## src/rtl/uigr_led_pkg.sv

```systemverilog
// rtl/uigr_led_pkg.sv - shared pattern codes and sequencer FSM encoding
package uigr_led_pkg;

  localparam logic [3:0] PAT_OFF          = 4'b0000;
  localparam logic [3:0] PAT_GREEN        = 4'b0001;
  localparam logic [3:0] PAT_RED          = 4'b0010;
  localparam logic [3:0] PAT_YELLOW       = 4'b0011;
  localparam logic [3:0] PAT_SWEEP        = 4'b0100;
  localparam logic [3:0] PAT_BLINK_GREEN  = 4'b0101;
  localparam logic [3:0] PAT_BLINK_RED    = 4'b0110;
  localparam logic [3:0] PAT_BLINK_YELLOW = 4'b0111;
  localparam logic [3:0] PAT_FLASH_GREEN  = 4'b1000;
  localparam logic [3:0] PAT_FLASH_RED    = 4'b1001;
  localparam logic [3:0] PAT_FLASH_YELLOW = 4'b1010;

  // Pattern presented to the driver out of reset.
  localparam logic [3:0] PAT_RESET = PAT_YELLOW;

  typedef enum logic [1:0] {
    ST_IDLE      = 2'd0,
    ST_START     = 2'd1,
    ST_WAIT_ACK  = 2'd2,
    ST_WAIT_DONE = 2'd3
  } seq_state_t;

endpackage

```

## src/rtl/uigr_led_req_fifo.sv

```systemverilog
// rtl/uigr_led_req_fifo.sv - request queue, power-of-two depth, head visible combinationally
module uigr_led_req_fifo #(
  parameter int DEPTH = 4,
  parameter int WIDTH = 4,
  localparam int AW = $clog2(DEPTH)
) (
  input  logic             clk,
  input  logic             rst_n,
  input  logic             push,
  input  logic [WIDTH-1:0] din,
  input  logic             pop,
  output logic [WIDTH-1:0] dout,
  output logic             full,
  output logic             empty,
  output logic [AW:0]      count
);

  localparam logic [AW:0] FULL_CNT = (AW+1)'(DEPTH);

  logic [WIDTH-1:0] mem [DEPTH];
  logic [AW-1:0]    wr_ptr;
  logic [AW-1:0]    rd_ptr;
  logic             push_ok;
  logic             pop_ok;

  assign full    = (count == FULL_CNT);
  assign empty   = (count == '0);
  assign push_ok = push && !full;
  assign pop_ok  = pop && !empty;
  assign dout    = mem[rd_ptr];

  // Pointers are exactly AW bits wide, so they wrap modulo DEPTH for free.
  always_ff @(posedge clk or negedge rst_n) begin
    if (!rst_n) begin
      wr_ptr <= '0;
      rd_ptr <= '0;
      count  <= '0;
    end else begin
      if (push_ok) wr_ptr <= wr_ptr + AW'(1);
      if (pop_ok)  rd_ptr <= rd_ptr + AW'(1);
      case ({push_ok, pop_ok})
        2'b10:   count <= count + (AW+1)'(1);
        2'b01:   count <= count - (AW+1)'(1);
        default: count <= count;
      endcase
    end
  end

  always_ff @(posedge clk) begin
    if (push_ok) mem[wr_ptr] <= din;
  end

endmodule

```

## src/rtl/uigr_led_sequencer.sv

```systemverilog
// rtl/uigr_led_sequencer.sv - queues LED pattern requests and hands them one at a time to the LED driver
module uigr_led_sequencer
  import uigr_led_pkg::*;
#(
  parameter int FIFO_DEPTH  = 4,
  parameter int ACK_TIMEOUT = 4
) (
  input  logic       clk,
  input  logic       rst_n,
  input  logic       req_valid,
  input  logic [3:0] req_pattern,
  output logic       req_ready,
  output logic [3:0] drv_pattern,
  output logic       drv_start,
  input  logic       drv_busy,
  input  logic       ovf_clr,
  output logic       overflow,
  output logic       ack_err,
  output logic       seq_busy
);

  localparam int AW = $clog2(FIFO_DEPTH);
  localparam int TW = $clog2(ACK_TIMEOUT + 1);
  localparam logic [TW-1:0] TMO_LAST = TW'(ACK_TIMEOUT - 1);

  seq_state_t    state;
  seq_state_t    state_nxt;
  logic [TW-1:0] tmo_cnt;
  logic          pop;
  logic          ack_set;
  logic          fifo_full;
  logic          fifo_empty;
  logic [3:0]    fifo_head;
  logic [AW:0]   fifo_count;
  logic          push;

  assign req_ready = !fifo_full;
  assign push      = req_valid && req_ready;
  assign drv_start = (state == ST_START);
  assign seq_busy  = (state != ST_IDLE) || !fifo_empty;

  uigr_led_req_fifo #(
    .DEPTH (FIFO_DEPTH),
    .WIDTH (4)
  ) u_fifo (
    .clk   (clk),
    .rst_n (rst_n),
    .push  (push),
    .din   (req_pattern),
    .pop   (pop),
    .dout  (fifo_head),
    .full  (fifo_full),
    .empty (fifo_empty),
    .count (fifo_count)
  );

  always_comb begin
    state_nxt = state;
    pop       = 1'b0;
    ack_set   = 1'b0;
    case (state)
      ST_IDLE: begin
        if (!fifo_empty && !drv_busy) begin
          pop       = 1'b1;
          state_nxt = ST_START;
        end
      end
      ST_START:     state_nxt = ST_WAIT_ACK;
      ST_WAIT_ACK: begin
        if (drv_busy) begin
          state_nxt = ST_WAIT_DONE;
        end else if (tmo_cnt == TMO_LAST) begin
          ack_set   = 1'b1;
          state_nxt = ST_IDLE;
        end
      end
      ST_WAIT_DONE: if (!drv_busy) state_nxt = ST_IDLE;
      default:      state_nxt = ST_IDLE;
    endcase
  end

  // Sticky flags: a set event in the same cycle as ovf_clr keeps the flag high.
  always_ff @(posedge clk or negedge rst_n) begin
    if (!rst_n) begin
      state       <= ST_IDLE;
      tmo_cnt     <= '0;
      drv_pattern <= PAT_RESET;
      overflow    <= 1'b0;
      ack_err     <= 1'b0;
    end else begin
      state   <= state_nxt;
      tmo_cnt <= (state == ST_WAIT_ACK) ? tmo_cnt + TW'(1) : '0;
      if (pop) drv_pattern <= fifo_head;
      if (req_valid && !req_ready) overflow <= 1'b1;
      else if (ovf_clr)            overflow <= 1'b0;
      if (ack_set)      ack_err <= 1'b1;
      else if (ovf_clr) ack_err <= 1'b0;
    end
  end

endmodule

```

## config.mk

```make
export PLATFORM = ihp-sg13g2
export DESIGN_NAME = uigr_led_sequencer
export DESIGN_NICKNAME = d
export VERILOG_FILES = /design/src/rtl/uigr_led_pkg.sv /design/src/rtl/uigr_led_req_fifo.sv /design/src/rtl/uigr_led_sequencer.sv
export SDC_FILE = /design/constraint.sdc
export NUM_CORES = 1
export LEC_CHECK = 0
export BUFFER_PORTS_ARGS = -buffer_cell sg13g2_buf_2
export CAP_MARGIN = 0
export CORE_AREA = 20 20 93 103
export CTS_CLUSTER_DIAMETER = 80
export CTS_CLUSTER_SIZE = 5
export DETAILED_ROUTE_END_ITERATION = 8
export DIE_AREA = 0 0 113 123
export PLACE_DENSITY = 0.75
export SLEW_MARGIN = 15
export SYNTH_ARGS = -nofsm -noshare
export SYNTH_HDL_FRONTEND = slang
export SYNTH_SLANG_ARGS = --single-unit
```

## constraint.sdc

```tcl
create_clock -name clk -period 0.94 [get_ports clk]
set_input_delay 0.047 -clock clk [delete_from_list [all_inputs] [get_ports clk]]
set_output_delay 0.047 -clock clk [all_outputs]
set_load 0.005 [all_outputs]
```

==> flow_summary.json, run 1 <==
{
  "die_w_um": 113,
  "cp_num_buf_inv": 0,
  "die-area_um2": 13900,
  "htreeDepth": 3,
  "num_antenna_cells": 0,
  "required_ns": 1.04,
  "max-cap-violations": 0,
  "wire_per_inst_um": 24.5,
  "cts_tree": "built",
  "grt_pass1_wl_um": 7230,
  "drc": 0,
  "io_pins": 18,
  "pwr-share-clk_pct": 13.2,
  "drt-total-wl_um": 4560,
  "tap_cells": 0,
  "hold_viol": 0,
  "power.internal_mw": 4.16,
  "start_kind": "flip-flop",
  "port_buffers": 17,
  "clk_pin_slew_ns": 0.04,
  "leakagePower_nw": 168,
  "maxSlewViolCount": 0,
  "stdcell_area_um2": 3400,
  "skew_ns": 0.00390,
  "antenna_found_initial": 0,
  "grt_max_degree": 9,
  "syn-cell-area_um2": 2840,
  "placed_area_um2": 3150,
  "die_y_um": 123,
  "cts_buffers": 9,
  "grt_pass1_vias": 1132,
  "ant_nets": 0,
  "slowest_delay_ns": 0.23,
  "critPathTopFamily": "simple AND/OR/NAND/NOR gates",
  "core_um2": 5750,
  "syn_avg_cell_area_um2": 22.7,
  "area_growth_pct": 19.8,
  "slowest_stage": "and3_2",
  "synthCells": 125,
  "first_pass_iters": 4,
  "total_power_mw": 5.41,
  "vias_per_cell": 5.77,
  "path_class": "reg2reg",
  "drive_above_1_share_pct": 22.0,
  "max_freq_mhz": 1110,
  "clk_latency_ns": 0.22,
  "slew_headroom_pct": 90.5,
  "p_seq_share_pct": 59.6,
  "drv_fanout": 0,
  "ys_seq_elements": 34,
  "cp_cell_sequence": "nor2_2 > a21oi_2 > and3_2 > mux2_1",
  "holdBufCountCts": 0,
  "min_period_ns": 0.904,
  "placementRows": 21,
  "switchingPower_mw": 1.25,
  "clockBufferDepth": 2,
  "cts.sinks": 34,
  "dp_hpwl_um": 3340,
  "dp_slack_ns": -0.0112,
  "fillers": 295,
  "status": "complete, no violations",
  "setup_viol": 0,
  "worstMarginPinSlew_ns": 0.238,
  "drtIter0Drc": 63,
  "fin_ws_ns": 0.0360,
  "groute.usage.overall_pct": 4.83,
  "place_congestion": 0.468,
  "initial_core_util_pct": 49.4,
  "final_core_util_pct": 59.2,
  "synth_warnings": 1,
  "swShare_pct": 23.1,
  "place.detailed.instances": 166,
  "fin_cells": 186,
  "synth.distinct_cells": 30,
  "worst-path-max-fanout": 6,
  "cts-root-buf": "buf_4",
  "cp.arrival_ns": 1.00,
  "yosysSeqAreaShare_pct": 58.6,
  "overflow": 0,
  "dominantRegCellSynth": "dfrbpq_1",
  "min_path_type": "in2reg",
  "route.vias.total": 1074,
  "combPwrFrac_pct": 27.1,
  "final_nets": 191,
  "power_density_nw_per_um2": 1590,
  "period_share_pct": 96.2,
  "ir_worst_vdd_v": 0.00990,
  "cp-end-kind": "flip-flop"
}
## kinds of logic (layout without fill, tap and decap cells)
kind of cell | count (synthesis) | after routing | synth area share (%)
mux | 24 | 24 | 18.1
simple gates | 41 | 41 | 13.1
compound gates | 13 | 13 | 4.72
other cells | 1 | 16 | 0.255
flops | 34 | 34 | 58.6
buf+inv | 7 | 53 | 2.62
xor+xnor | 5 | 5 | 2.55
## cell usage in the layout (no fill, tap or decap), types with 2 or more instances in the layout
cell       n
a21oi_1    3
buf_1     13
buf_2     19
buf_4      9
buf_8      2
dfrbpq_1  31
dfrbpq_2   3
inv_1      9
mux2_1    20
mux4_1     4
nand2_1    8
nand2b_1   3
nand3_1    3
nand3b_1   4
nor2_1     9
nor2_2     2
nor2b_1    4
nor3_2     2
o21ai_1    6
tiehi     16
xnor2_1    3
xor2_1     2
## area by class of cell
class	instances	area, um^2	area share [%]
Timing Repair Buffer	34	314	9.22
Tie cell	16	116	3.41
Inverter	4	34.5	1.01
Sequential cell	34	1670	49.1
Multi-Input combinational cell	83	1100	32.5
Clock buffer	9	131	3.84
Clock inverter	6	32.7	0.959
## repair_timing
action	CTS	global route
pin swaps	1	5
endpoints found under the setup margin	12	18
resized for setup	3	4
setup buffers	0	5
## metrics by stage
stage | TNS [ns] | hold WS (ns)
floorplan | 0 | 0.144
global placement | 0 | 0.250
detailed placement | -0.0542 | 0.258
CTS | 0 | 0.0283
global route | -0.0199 | 0.0215
finish | 0 | 0.0399
## final timing paths
kind                                  from                to  slack, ns  cells after the start
max                        u_fifo.count[0]  u_fifo.mem[3][1]       0.04                      4
max reg2reg                u_fifo.count[0]  u_fifo.mem[3][1]       0.04                      4
min reg2reg                     tmo_cnt[0]        tmo_cnt[0]       0.30                      1
min                         req_pattern[0]  u_fifo.mem[1][0]       0.04                      2
min in group asynchronous            rst_n           ack_err       0.08                      1
max in group asynchronous            rst_n          overflow       0.61                      2
## power groups by stage
stage	sequential, mW	clock [mW]	combinational (mW)
3_3_place_gp	3.22	0	1.30
2_1_floorplan	3.14	0	1.05
4_1_cts	3.22	0.741	1.38
5_1_grt	3.29	0.805	1.59
6_report	3.23	0.716	1.47
3_5_place_dp	3.24	0	1.36
## worst register-to-register path, stage delays in order, from the launching register on
cell,delay (ns)
dfrbpq_2,0.20
nor2_2,0.04
a21oi_2,0.13
and3_2,0.23
mux2_1,0.19
## cell usage after synthesis (all sizes together) (2+ instances only)
| master | n | share of area, % |
|---|---|---|
| a21oi | 4 | 1.5 |
| buf | 3 | 1.4 |
| dfrbpq | 34 | 59 |
| inv | 4 | 1.2 |
| mux2 | 20 | 13 |
| mux4 | 4 | 5.4 |
| nand2 | 9 | 2.3 |
| nand2b | 3 | 0.96 |
| nand3 | 3 | 0.96 |
| nand3b | 4 | 1.8 |
| nor2 | 11 | 3.1 |
| nor2b | 4 | 1.3 |
| nor3 | 3 | 1.2 |
| o21ai | 6 | 1.9 |
| xnor2 | 3 | 1.5 |
| xor2 | 2 | 1.0 |
## registers in the layout, summed over array words and instances (netlist names)
signal and cells:
overflow 1, drv_pattern 4, state 2, u_fifo.wr_ptr 2, u_fifo.count 3, ack_err 1, tmo_cnt 3, u_fifo.rd_ptr 2
u_fifo.mem 16
## layer usage
metal / global-route usage (%) / wire [um] / vias up
Metal1: - / - / 572
Metal2: 12.5 / 2540 / 482
Metal3: 7.38 / 1900 / 20
Metal4: 0 / 123 / 0
Metal5: 0 / 0 / -
Power figures use the tool's default switching activity.
==> run 2, diff against run 1 <==
Settings changed: ABC_AREA set to 1.
==> run 2 against run 1 <==
  * Maximum frequency down 3.6%
  * Final area increased by 1.5%
  * First-iteration DRC count fell by 49%
  * Global-route usage fell by 0.27 points
  * Critical path depth rose by 3
  * Synthesized area up 0.70%
  * Sequential share of layout area decreased by 0.85 points
  * Combinational power fell by 3%
  * Non-clock buffer count increased by 6
  * Worst hold slack lost 0.025 ns
  * Power down 3.1%
==> flow_summary.json, run 2 <==
{
  "synth_commonest_cells": "dfrbpq_1, o21ai_1, inv_1, nand2_1, a21oi_1",
  "cts-root-buf": "buf_4",
  "power_density_nw_per_um2": 1520,
  "pwr-share-clk_pct": 13.6,
  "die_w_um": 113,
  "combPwrFrac_pct": 27.3,
  "cts_buffers": 9,
  "tap_cells": 0,
  "switchingPower_mw": 1.35,
  "setup_viol": 0,
  "first_pass_iters": 4,
  "worstMarginPinSlew_ns": 0.207,
  "swShare_pct": 25.8,
  "syn_avg_cell_area_um2": 16.8,
  "stdcell_area_um2": 3460,
  "max_freq_mhz": 1070,
  "htreeDepth": 3,
  "dp_hpwl_um": 3250,
  "reg_top3": "u_fifo.mem: 16 flops, drv_pattern: 4 flops",
  "wire_per_inst_um": 18.3,
  "slowest_stage": "dfrbpq_1",
  "placed_area_um2": 3180,
  "drive_above_1_share_pct": 21.2,
  "die-area_um2": 13900,
  "period_share_pct": 99.8,
  "synth_top_cell_by_area": "dfrbpq_1",
  "die_y_um": 123,
  "place_congestion": 0.471,
  "status": "complete, no violations",
  "path_class": "reg2reg",
  "port_buffers": 17,
  "drv_fanout": 0,
  "total_power_mw": 5.24,
  "hold_viol": 0,
  "placementRows": 21,
  "drtIter0Drc": 32,
  "antenna_found_initial": 0,
  "mostFrequentLayoutCell": "dfrbpq_1",
  "synth.distinct_cells": 25,
  "leakagePower_nw": 161,
  "overflow": 0,
  "route.vias.total": 1210,
  "required_ns": 1.04,
  "final_nets": 241,
  "synthCells": 170,
  "synth.area.top_cells": "dfrbpq_1, o21ai_1, nand2_1, inv_1, a21oi_1",
  "core_um2": 5750,
  "layout_common_cells": "dfrbpq_1, o21ai_1, inv_1, buf_2, nand2_1",
  "largest_reg_flops": 16,
  "rsz0062_at_grt": "yes",
  "clockBufferDepth": 2,
  "grt_pass1_wl_um": 6980,
  "final_core_util_pct": 60.1,
  "worst-path-max-fanout": 4,
  "ir_worst_vdd_v": 0.0120,
  "drc": 0,
  "clk_pin_slew_ns": 0.04,
  "clk_latency_ns": 0.22,
  "cp-end-kind": "flip-flop",
  "max-cap-violations": 0,
  "ys_seq_elements": 34,
  "slew_headroom_pct": 91.7,
  "vias_per_cell": 5.13,
  "min_path_type": "in2reg",
  "synth_warnings": 1,
  "yosysTopAreaCellShare_pct": 58.2,
  "cp_cell_sequence": "nor2_2 > nand2_2 > nand3_1 > buf_2 > nor2b_2 > nand2b_2 > xor2_1",
  "fin_ws_ns": 0.00180,
  "dp_slack_ns": -0.0321,
  "cts.sinks": 34,
  "cts_tree": "built",
  "skew_ns": 0.00557,
  "area_growth_pct": 20.8,
  "initial_core_util_pct": 49.7,
  "grt_max_degree": 9,
  "rrSetupSlack_ns": 0.002,
  "slowest_delay_ns": 0.20,
  "yosysSeqAreaShare_pct": 58.2,
  "syn-cell-area_um2": 2860,
  "ant_nets": 0,
  "io_pins": 18,
  "grt_pass1_vias": 1218,
  "start_kind": "flip-flop",
  "groute.usage.overall_pct": 4.55,
  "largest_register": "u_fifo.mem",
  "hold_slack_ns": 0.0146,
  "min_period_ns": 0.938,
  "p_seq_share_pct": 59.2,
  "power.internal_mw": 3.89,
  "cp.arrival_ns": 1.04,
  "post-synth-top-count-cell": "dfrbpq_1",
  "maxSlewViolCount": 0,
  "drt-total-wl_um": 4310,
  "num_antenna_cells": 0,
  "dominantRegCellSynth": "dfrbpq_1"
}
-- run 2: cell families after synthesis --
kind of cell,synth area share [%]
AO/OA/AOI/OAI,14.5
AND/OR/NAND/NOR,15.9
XOR/XNOR,3.04
flip-flops,58.2
other,0.254
buffers and inverters,6.85
multiplexers,1.27
-- run 2: worst max-delay path: cells and delay by family (launching register included) --
kind,cells,cell delay [ns]
xor+xnor,1,0.09
flops,1,0.20
buf+inv,1,0.11
simple gates,5,0.41
-- run 2: final timing paths --
| kind | cells past startpoint | start | to |
|---|---|---|---|
| min in group asynchronous | 1 | rst_n | state[1] |
| min reg2reg | 1 | tmo_cnt[0] | tmo_cnt[0] |
| max | 7 | u_fifo.count[0] | u_fifo.count[0] |
| max in group asynchronous | 2 | rst_n | u_fifo.rd_ptr[0] |
| max reg2reg | 7 | u_fifo.count[0] | u_fifo.count[0] |
| min | 3 | req_valid | overflow |
-- run 2: repair_timing --
item                                    4_1_cts  5_1_grt
endpoints found under the setup margin       11       25
pin swaps                                     1        9
hold buffers                                  1        0
gates resized for setup                       2        8
endpoints found under the hold margin         1        0
setup buffers                                 3        6
-- run 2: cell type report --
type	instances	area, um^2
Fill cell	310	2300
Inverter	25	138
Tie cell	16	116
Multi-Input combinational cell	106	1010
Clock buffer	9	131
Timing Repair Buffer	40	357
Sequential cell	34	1670
Clock inverter	6	32.7
-- run 2: routing by layer --
| metal | routed length (um) | global-route usage (%) |
|---|---|---|
| Metal5 | 0 | 0 |
| Metal4 | 38 | 0 |
| Metal3 | 1870 | 7.35 |
| Metal2 | 2410 | 11.3 |
-- run 2: metrics by stage --
stage	TNS, ns	cells
floorplan	0	185
global placement	-0.0215	212
detailed placement	-0.134	212
CTS	0	231
global route	-0.856	236
finish	0	236
-- run 2: power by group through the flow --
stage          Clock (mW)  Sequential, mW  Combinational, mW
5_1_grt             0.792            3.15               1.63
2_1_floorplan           0            3.05              0.966
3_3_place_gp            0            3.12               1.29
4_1_cts             0.721            3.10               1.36
3_5_place_dp            0            3.11               1.33
6_report            0.711            3.10               1.43
